[src/rtl/uart_transmit.sv]
// UART transmitter (8N1/8N2), one clock per bit, fed by a small byte FIFO.
// Frames are emitted back to back while the FIFO holds data.
module uart_transmit #(
    parameter int FIFO_DEPTH = 4,
    parameter int STOP_BITS  = 1
) (
    input  logic       sys_clk,
    input  logic       sys_reset,
    input  logic [7:0] i_send_data,
    input  logic       i_send_data_en,
    output logic       o_send_ready,
    output logic       o_busy,
    output logic       o_send_done,
    output logic       uart_tx
);

    localparam int PW = $clog2(FIFO_DEPTH);
    localparam int CW = PW + 1;

    typedef enum logic [1:0] {
        IDLE  = 2'd0,
        START = 2'd1,
        DATA  = 2'd2,
        STOP  = 2'd3
    } state_t;

    state_t        state_q, state_d;
    logic [7:0]    shift_q, shift_d;
    logic [2:0]    bit_cnt_q, bit_cnt_d;
    logic [0:0]    stop_cnt_q, stop_cnt_d;
    logic          tx_q, tx_d;
    logic          done_q, done_d;
    logic [PW-1:0] wr_ptr_q, wr_ptr_d;
    logic [PW-1:0] rd_ptr_q, rd_ptr_d;
    logic [CW-1:0] count_q, count_d;
    logic [7:0]    mem_q [FIFO_DEPTH];

    logic          push;
    logic          pop;
    logic          fifo_empty;

    assign o_send_ready = (count_q != CW'(FIFO_DEPTH));
    assign o_busy       = (state_q != IDLE) || (count_q != '0);
    assign o_send_done  = done_q;
    assign uart_tx      = tx_q;

    // tx_d is the line level for the state being entered, so uart_tx stays registered.
    always_comb begin
        state_d    = state_q;
        shift_d    = shift_q;
        bit_cnt_d  = bit_cnt_q;
        stop_cnt_d = stop_cnt_q;
        tx_d       = tx_q;
        done_d     = 1'b0;
        pop        = 1'b0;
        push       = i_send_data_en && o_send_ready;
        fifo_empty = (count_q == '0);

        case (state_q)
            IDLE: begin
                tx_d = 1'b1;
                if (!fifo_empty) begin
                    pop     = 1'b1;
                    shift_d = mem_q[rd_ptr_q];
                    state_d = START;
                    tx_d    = 1'b0;
                end
            end
            START: begin
                state_d   = DATA;
                bit_cnt_d = 3'd0;
                tx_d      = shift_q[0];
            end
            DATA: begin
                if (bit_cnt_q == 3'd7) begin
                    state_d    = STOP;
                    stop_cnt_d = 1'b0;
                    tx_d       = 1'b1;
                end else begin
                    bit_cnt_d = bit_cnt_q + 3'd1;
                    shift_d   = {1'b0, shift_q[7:1]};
                    tx_d      = shift_q[1];
                end
            end
            STOP: begin
                tx_d = 1'b1;
                if (stop_cnt_q == 1'(STOP_BITS - 1)) begin
                    done_d = 1'b1;
                    if (!fifo_empty) begin
                        pop     = 1'b1;
                        shift_d = mem_q[rd_ptr_q];
                        state_d = START;
                        tx_d    = 1'b0;
                    end else begin
                        state_d = IDLE;
                    end
                end else begin
                    stop_cnt_d = stop_cnt_q + 1'b1;
                end
            end
            default: state_d = IDLE;
        endcase

        wr_ptr_d = wr_ptr_q + PW'(push);
        rd_ptr_d = rd_ptr_q + PW'(pop);
        count_d  = count_q + CW'(push) - CW'(pop);
    end

    always_ff @(posedge sys_clk) begin
        if (sys_reset) begin
            state_q    <= IDLE;
            shift_q    <= 8'h00;
            bit_cnt_q  <= 3'd0;
            stop_cnt_q <= 1'b0;
            tx_q       <= 1'b1;
            done_q     <= 1'b0;
            wr_ptr_q   <= '0;
            rd_ptr_q   <= '0;
            count_q    <= '0;
        end else begin
            state_q    <= state_d;
            shift_q    <= shift_d;
            bit_cnt_q  <= bit_cnt_d;
            stop_cnt_q <= stop_cnt_d;
            tx_q       <= tx_d;
            done_q     <= done_d;
            wr_ptr_q   <= wr_ptr_d;
            rd_ptr_q   <= rd_ptr_d;
            count_q    <= count_d;
        end
    end

    // Storage needs no reset: the pointers and count decide what is valid.
    always_ff @(posedge sys_clk) begin
        if (push) begin
            mem_q[wr_ptr_q] <= i_send_data;
        end
    end

endmodule

[config.mk]
export PLATFORM = ihp-sg13g2
export DESIGN_NAME = uart_transmit
export DESIGN_NICKNAME = d
export VERILOG_FILES = /design/src/rtl/uart_transmit.sv
export SDC_FILE = /design/constraint.sdc
export NUM_CORES = 1
export LEC_CHECK = 0
export BUFFER_PORTS_ARGS = -buffer_cell sg13g2_buf_2
export CAP_MARGIN = 10
export CORE_UTILIZATION = 40
export CTS_BUF_LIST = sg13g2_buf_8
export DETAILED_ROUTE_END_ITERATION = 8
export PLACE_DENSITY_LB_ADDON = 0.1
export SETUP_SLACK_MARGIN = 0.5
export SYNTH_ARGS = -nofsm -noshare
export SYNTH_HDL_FRONTEND = slang
export SYNTH_SLANG_ARGS = --single-unit
[constraint.sdc]
create_clock -name sys_clk -period 1.3 [get_ports sys_clk]
set_input_delay 0.195 -clock sys_clk [delete_from_list [all_inputs] [get_ports sys_clk]]
set_output_delay 0.195 -clock sys_clk [all_outputs]
set_load 0.02 [all_outputs]
==> flow_summary.yaml, run 1 <==
drt:
  metal2_length_microns: 4250
  dr_wl_metal4_microns: 131
  route.metal3.wl_microns: 3490
  wl_per_cell_microns: 23.3
  ant_nets: 0
  drt_wl_total_microns: 7860
  drc: 0
  vias_per_cell: 5.57
  drtIter0Drc: 69
  vias: 1877
  firstDrtPassIters: 4
clocking:
  htreeDepth: 3
  cts-buffers-inserted: 9
  cts_tree: "built"
  cts_buffer_depth: 2
  clk_pin_slew_ps: 30
  clock_sinks: 54
  root_buffer: "buf_8"
  insertion_delay_ps: 170
yosys:
  synth_cell_type_count: 34
  synth_top_flop_cell: "dfrbpq_1"
  syn_avg_cell_area_sq_um: 21.2
  yosys-top-cells-count: "54 x dfrbpq_1, 46 x mux2_1, 20 x a21oi_1, 15 x inv_1, 10 x nor2_1"
  seq_area_frac_synth: 0.556
  synth_seq_cells: 54
  yosysMostFrequentCell: "dfrbpq_1"
  synth_warnings: 1
  syn_inst: 224
  synthTopCellsByArea: "dfrbpq_1 56%, mux2_1 18%, a21oi_1 3.8%"
  synth_area_sq_um: 4760
  synth_top_area_cell: "dfrbpq_1"
  yosysTopAreaCellShare: 0.556
power_and_ir_drop:
  power_frac_clock: 0.191
  max-vdd-ir-drop_v: 0.0129
  power.density_nw_per_um2: 796
  cellInternalPower_uw: 3820
  swShare: 0.196
  p_leak_uw: 0.378
  p_sw_uw: 931
  pwr-share-seq: 0.618
  power.share.combinational: 0.192
  total_power_uw: 4750
floorplanning:
  die_area_sq_um: 20800
  dieWidth_microns: 144
  initial_core_util: 0.415
  std_cell_rows: 28
  num_io_pins: 15
  n_tap_cell: 0
  die_h_microns: 144
  coreArea_sq_um: 11500
timing:
  setup_violations: 0
  skew_ps: 2.42
  rsz0062_at_grt: "yes"
  max-slew-margin-rel: 0.929
  fin_setup_tns_ps: 0
  period_share: 0.775
  tightest_slew_ps: 177
  fmax_ghz: 0.992
  finalCriticalPeriod_ps: 1010
  finalHoldViolCount: 0
  drv_slew: 0
  drv_fanout: 0
final_layout:
  layout-drive-gt1-share: 0.234
  diodes: 0
  fin_nets: 348
  synthToLayoutAreaGrowth_pct: 25.4
global_routing:
  grt_pass1_wl_microns: 12900
  globalRouteOverflowTotal: 0
  grt_use_total: 0.0548
  grt_max_degree: 9
  grt_antenna_before_repair: 0
  grt_pass1_vias: 2049
critical_path:
  critPathKind: "reg -> reg"
  critPathLaunchType: "register"
  cp_data_required_time_ps: 1360
  crit_arrival_ps: 1060
  crit_path_max_fanout: 8
  worstSetupEndpointType: "register"
run_status:
  run_status: "complete, no violations"
placed_design:
  place_congestion: 0.455
  dp_hpwl_microns: 5290
  numPortBuffers: 14
hold_path:
  holdCritPathClass: "in -> reg"
run:
  maxCapViolCount: 0
==> path summary, 6_finish.rpt <==
check                               start                 endpoint  slack, ps  cells past startpoint
setup / recovery    count_q[2]$_SDFF_PP0_    mem_q[1][3]$_DFFE_PP_        290                      6
hold / removal                  sys_reset  shift_q[7]$_SDFFE_PP0P_        210                      2
hold reg to reg   shift_q[7]$_SDFFE_PP0P_  shift_q[7]$_SDFFE_PP0P_        300                      2
setup reg to reg    count_q[2]$_SDFF_PP0_    mem_q[1][3]$_DFFE_PP_        290                      6
==> registers in the layout, summed over array words and instances (netlist names), 2 cells and up <==
| name | count |
|---|---|
| wr_ptr_q | 2 |
| mem_q | 32 |
| shift_q | 8 |
| rd_ptr_q | 2 |
| count_q | 3 |
| state_q | 2 |
| bit_cnt_q | 3 |
==> timing repair <==
action                     in CTS  in global routing
setup buffers                  23                  7
pin swaps                      21                 16
gates resized for setup        42                 20
setup endpoints to repair      53                 51
hold buffers                    0                  0
==> per-layer routing <==
metal   GRT usage  vias up  part of all wire
Metal1          -     1021                 -
Metal2      0.139      831              0.54
Metal3     0.0866       25              0.44
Metal4          0        0             0.017
Metal5          0        -                 0
==> per-stage QoR <==
stage / hold slack (ps) / cells / setup slack, ps / area, sq um / utilization
after global placement: 287 / 296 / 197 / 5230 / 0.455
after global routing: 209 / 337 / 221 / 5970 / 0.520
after CTS: 209 / 330 / 336 / 5800 / 0.506
after detailed placement: 289 / 296 / 171 / 5230 / 0.455
final: 209 / 337 / 292 / 5970 / 0.520
after floorplan: 256 / 277 / 272 / 5190 / -
==> cell type report <==
class | count | area (sq um)
flip-flops and latches | 54 | 2660
repair buffers | 64 | 688
multi-input cells | 139 | 1910
clock buffers | 9 | 212
fillers | 658 | 5510
inverters | 15 | 94.3
clock inverters | 2 | 10.9
tie cells | 54 | 392
==> power by group through the flow <==
stage               sequential, uW  clock (uW)  combinational, uW
global placement              2950           0                707
detailed placement            2960           0                713
CTS                           2940         929                825
floorplan                     2900           0                663
finish                        2930         906                910
global route                  2970         991               1010
==> kinds of logic (layout without fill, tap and decap cells) <==
group,count (synthesis),after routing,share of synthesized area
compound gates,46,46,0.104
xor+xnor,4,4,0.0122
buf+inv,30,90,0.0599
flops,54,54,0.556
mux,47,47,0.183
other cells,1,54,0.00153
simple gates,42,42,0.0831
==> critical path, stage by stage, from the launching register on <==
cell and delay (ps):
dfrbpq_2 190, buf_1 80, buf_8 80, a21oi_2 100, nand3b_1 150, buf_8 140
mux2_1 140
==> cell usage in the layout (no fill, tap or decap), types with 2 or more instances in the layout <==
cell type / instances
nand2b_1: 2
a22oi_1: 9
dfrbpq_1: 45
o21ai_1: 5
nand3_1: 7
nand2_2: 3
a21oi_1: 11
tiehi: 54
nor4_1: 2
a221oi_1: 8
mux2_1: 46
inv_1: 14
a21o_1: 2
buf_1: 28
buf_2: 22
nor3_2: 2
dfrbpq_2: 9
nor2_1: 8
buf_4: 5
nand3b_1: 3
xnor2_1: 2
inv_4: 2
nor2_2: 3
nor2b_2: 2
buf_8: 18
nand2_1: 3
xor2_1: 2
a21oi_2: 11
No activity file was read; power rests on OpenSTA's default activity.
==> run 2, diff against run 1 <==
==> constraint.sdc (replaced) <==
create_clock -name sys_clk -period 0.8 [get_ports sys_clk]
set_input_delay 0.12 -clock sys_clk [delete_from_list [all_inputs] [get_ports sys_clk]]
set_output_delay 0.12 -clock sys_clk [all_outputs]
set_load 0.02 [all_outputs]
==> run 2 against run 1 <==
Net effect:
- the run now ends with negative setup slack unresolved
- routed wire length down 4.0%
- first-iteration DRC count grew 2.9%
- cell area is 2.7% higher
- largest power group unchanged
==> flow_summary.yaml, run 2 (same netlist as run 1, synthesis figures left out) <==
final_layout:
  synthToLayoutAreaGrowth_pct: 28.9
  regMostFlops: "mem_q"
  layout-drive-gt1-share: 0.241
  layout_common_cells: "54 x tiehi, 46 x mux2_1, 45 x dfrbpq_1, 34 x buf_1, 26 x buf_2"
  final_common_cell: "tiehi"
  fin_util: 0.534
  nFillCells: 651
  reg.largest.list: "mem_q (32), shift_q (8)"
  largest_register_ffs: 32
  fin_nets: 358
  diodes: 0
timing:
  period_share: 1.24
  setup_violations: 51
  drv_fanout: 0
  drv_slew: 0
  tightest_slew_ps: 199
  fin_setup_tns_ps: -7160
  max-slew-margin-rel: 0.921
  fmax_ghz: 1.01
  finalHoldViolCount: 0
  rsz0062_at_grt: "yes"
  finalCriticalPeriod_ps: 988
  whs_ps: 131
  skew_ps: 4.23
  setup_slack_ps: -188
floorplanning:
  die_area_sq_um: 20800
  std_cell_rows: 28
  coreArea_sq_um: 11500
  dieWidth_microns: 144
  num_io_pins: 15
  initial_core_util: 0.415
  die_h_microns: 144
  n_tap_cell: 0
power_and_ir_drop:
  power.density_nw_per_um2: 1270
  cellInternalPower_uw: 6220
  swShare: 0.199
  power_frac_clock: 0.197
  pwr-share-seq: 0.614
  max-vdd-ir-drop_v: 0.00997
  p_sw_uw: 1550
  p_leak_uw: 0.370
  power.share.combinational: 0.190
global_routing:
  grt_antenna_before_repair: 0
  grt_pass1_wl_microns: 11600
  grt_use_total: 0.0497
  grt_pass1_vias: 1951
  grt_max_degree: 9
  globalRouteOverflowTotal: 0
run_status:
  run_status: "complete, but fails checks"
  violations: "negative setup slack"
clocking:
  cts_buffer_depth: 2
  root_buffer: "buf_8"
  ctsHoldBuffers: 0
  insertion_delay_ps: 170
  clock_sinks: 54
  cts_tree: "built"
  htreeDepth: 3
  clk_pin_slew_ps: 30
  cts-buffers-inserted: 9
critical_path:
  critPathMaxStageDelay_ps: 190
  worstSetupEndpointType: "register"
  crit_family: "compound AO/OA/AOI/OAI gates"
  crit_arrival_ps: 1020
  critPathLaunchType: "register"
  crit_path_max_fanout: 8
  critPathKind: "reg -> reg"
  cp_data_required_time_ps: 830
  critPathBufInv: 1
  crit_slowest_cell: "dfrbpq_2"
  rr_worst_depth: 5
  cp.depth: 5
  critical_path.cell_chain: "or3_1 > a22oi_1 > buf_4 > a21oi_1 > a221oi_1"
placed_design:
  numPortBuffers: 14
  dp_hpwl_microns: 5380
  place_congestion: 0.461
hold_path:
  whs_path_depth: 2
  holdCritPathClass: "in -> reg"
drt:
  drt_wl_total_microns: 7550
  drtIter0Drc: 71
  drc: 0
  wl_per_cell_microns: 21.4
  vias: 1897
  ant_nets: 0
  firstDrtPassIters: 4
  vias_per_cell: 5.39
run:
  maxCapViolCount: 0
-- run 2: cell types whose count changed in the layout (fill, tap and decap cells not counted), moves of 3 or more --
cell   previous run  this run
inv_1            14        19
buf_4             5         2
buf_8            18        21
buf_1            28        34
buf_2            22        26
-- run 2: power groups by stage --
stage | combinational, uW | clock (uW) | sequential, uW
after detailed placement | 1280 | 0 | 4800
after floorplan | 1110 | 0 | 4710
after global placement | 1270 | 0 | 4780
final | 1470 | 1530 | 4770
after CTS | 1370 | 1570 | 4770
after global routing | 1620 | 1670 | 4820
-- run 2: repair_timing --
item,CTS,global route
resized for setup,18,25
setup buffers,8,11
pin swaps,8,18
endpoints found under the setup margin,58,58
-- run 2: worst paths after layout --
kind | startpoint | slack (ps) | to
min reg2reg | shift_q[7]$_SDFFE_PP0P_ | 300 | shift_q[7]$_SDFFE_PP0P_
max reg2reg | count_q[2]$_SDFF_PP0_ | -190 | shift_q[3]$_SDFFE_PP0P_
max | count_q[2]$_SDFF_PP0_ | -190 | shift_q[3]$_SDFFE_PP0P_
min | sys_reset | 130 | state_q[0]$_SDFFE_PP0P_
-- run 2: through the flow --
step           setup slack [ps]  area, sq um  std cells  total power (uW)
2_1_floorplan              -227         5270        277              5820
3_3_place_gp               -163         5520        317              6060
3_5_place_dp               -209         5520        317              6080
4_1_cts                    -216         5930        341              7710
5_1_grt                    -280         6130        352              8120
6_report                   -188         6130        352              7770
-- run 2: cell type report --
cell class / instances / area, sq um / share of cell area
Clock buffer: 9 / 212 / 0.0346
Clock inverter: 7 / 38.1 / 0.00621
Inverter: 15 / 109 / 0.0178
Multi-Input combinational cell: 139 / 1930 / 0.314
Sequential cell: 54 / 2660 / 0.434
Tie cell: 54 / 392 / 0.0639
Timing Repair Buffer: 74 / 795 / 0.130
-- run 2: worst register-to-register path: cells and delay by family, from the launching register on --
family / cells / stage delay (ps)
AOI/OAI and AO/OA: 3 / 320
and+or+nand+nor: 1 / 170
DFF: 1 / 190
buffers and inverters: 1 / 170
-- run 2: metal layers --
metal / vias to the layer above / GRT usage / wire, microns
Metal1: 1050 / - / -
Metal2: 837 / 0.118 / 4080
Metal3: 10 / 0.0844 / 3440
Metal4: 0 / 0 / 30
Metal5: - / 0 / 0
==> run 3, diff against run 2 <==
==> constraint.sdc (replaced) <==
create_clock -name sys_clk -period 1.2 [get_ports sys_clk]
set_input_delay 0.18 -clock sys_clk [delete_from_list [all_inputs] [get_ports sys_clk]]
set_output_delay 0.18 -clock sys_clk [all_outputs]
set_load 0.02 [all_outputs]
==> run 3 against run 2 <==
Net effect:
- the run now ends clean
- cell area shrank 1.8%
- flip-flop and latch count is the same
- critical path depth is the same
- first-iteration DRC count grew 51%
- critical endpoint is now o_busy
- highest routed layer is now Metal5
==> flow_summary.yaml, run 3 (same netlist as run 1, synthesis figures left out) <==
critical_path:
  r2r_end: "shift_q[3]$_SDFFE_PP0P_"
  cp-startpoint: "state_q[1]$_SDFFE_PP0P_"
  critPathLaunchType: "register"
  crit_arrival_ps: 800
  critPathKind: "reg -> out"
  worstSetupEndpointType: "output pin"
  rrSetupSlack_ps: 220
  worstReg2RegStart: "count_q[0]$_SDFF_PP0_"
  rr_worst_depth: 5
  crit_path_max_fanout: 8
  cp_data_required_time_ps: 1020
timing:
  finalCriticalPeriod_ps: 981
  tightest_slew_ps: 179
  drv_fanout: 0
  finalHoldViolCount: 0
  max-slew-margin-rel: 0.929
  rsz0062_at_grt: "yes"
  period_share: 0.817
  setup_violations: 0
  skew_ps: 2.08
  fin_setup_tns_ps: 0
  drv_slew: 0
  whs_ps: 181
  setup_slack_ps: 219
  fmax_ghz: 1.02
global_routing:
  grt_max_degree: 9
  grt_use_total: 0.0536
  grt_pass1_wl_microns: 12500
  grt_pass1_vias: 2006
  grt_antenna_before_repair: 0
  globalRouteOverflowTotal: 0
drt:
  firstDrtPassIters: 4
  metal2_length_microns: 3990
  route.metal3.wl_microns: 3420
  drc: 0
  wl_per_cell_microns: 22.5
  ant_nets: 0
  vias: 1881
  drtIter0Drc: 107
  drt_wl_total_microns: 7610
  vias_per_cell: 5.55
  dr_wl_metal4_microns: 189
floorplanning:
  initial_core_util: 0.415
  std_cell_rows: 28
  n_tap_cell: 0
  num_io_pins: 15
  coreArea_sq_um: 11500
  die_area_sq_um: 20800
  die_h_microns: 144
  dieWidth_microns: 144
final_layout:
  nFillCells: 645
  synthToLayoutAreaGrowth_pct: 26.6
  layout-drive-gt1-share: 0.251
  multi_input_area_sq_um: 1920
  regMostFlops: "mem_q"
  largest_register_ffs: 32
  regArea_sq_um: 2660
  layout_common_cells: "54 x tiehi, 46 x mux2_1, 45 x dfrbpq_1, 26 x buf_2, 25 x buf_1"
  fin_util: 0.525
  fin_nets: 350
  reg.largest.list: "mem_q (32), shift_q (8)"
  diodes: 0
  final_common_cell: "tiehi"
run:
  maxCapViolCount: 0
power_and_ir_drop:
  p_leak_uw: 0.376
  power.density_nw_per_um2: 857
  max-vdd-ir-drop_v: 0.0295
placed_design:
  preCtsSetupSlack_ps: 106
  place_congestion: 0.455
  dp_hpwl_microns: 5450
  numPortBuffers: 14
clocking:
  cts_tree: "built"
  cts_buffer_depth: 2
  ctsHoldBuffers: 0
  cts-buffers-inserted: 9
  clk_pin_slew_ps: 30
  clock_sinks: 54
  insertion_delay_ps: 170
  root_buffer: "buf_8"
  htreeDepth: 3
hold_path:
  whs_path_depth: 2
  holdCritPathClass: "in -> reg"
  min_to: "bit_cnt_q[2]$_SDFFE_PP0P_"
  worstHoldStart: "sys_reset"
run_status:
  run_status: "complete, no violations"
-- run 3: worst max-delay path: stages (launching register included) --
cell      delay (ps)
dfrbpq_2         200
buf_1             80
buf_8             90
inv_4             40
nand4_1           90
buf_2            130
-- run 3: per-layer routing --
layer	global-route usage	vias up	share of wire
Metal1	-	1022	-
Metal2	0.134	816	0.52
Metal3	0.0857	41	0.45
Metal4	0	2	0.025
Metal5	0	-	0.0018
-- run 3: per-stage QoR --
stage / area [sq um] / instances / total power (uW)
after floorplan: 5210 / 277 / 3870
after global routing: 6020 / 339 / 5400
after detailed placement: 5290 / 301 / 3990
after CTS: 5810 / 329 / 5100
final: 6020 / 339 / 5160
after global placement: 5290 / 301 / 3990
-- run 3: how the worst max path moves through the flow --
stage                                   end  slack (ps)  cells after the start
detailed placement    mem_q[3][4]$_DFFE_PP_         110                      5
global route          count_q[1]$_SDFF_PP0_         130                      6
global placement      mem_q[3][7]$_DFFE_PP_         100                      5
finish                               o_busy         220                      5
CTS                 shift_q[3]$_SDFFE_PP0P_         180                      5
floorplan           shift_q[6]$_SDFFE_PP0P_         170                      8
-- run 3: timing repair --
item                       CTS  global route
setup endpoints to repair   56            55
gates resized for setup     38            25
setup buffers               17            10
pin swaps                   12            20
-- run 3: final cells by class --
| class | instances | area share |
|---|---|---|
| Sequential cell | 54 | 0.442 |
| Clock buffer | 9 | 0.0352 |
| Timing Repair Buffer | 66 | 0.122 |
| Multi-Input combinational cell | 139 | 0.319 |
| Tie cell | 54 | 0.0651 |
| Inverter | 15 | 0.0154 |
| Clock inverter | 2 | 0.00181 |
-- run 3: power by group --
group | internal [uW] | total [uW] | switching, uW
Combinational | 574 | 1010 | 431
Clock | 557 | 990 | 432
Sequential | 3010 | 3170 | 152
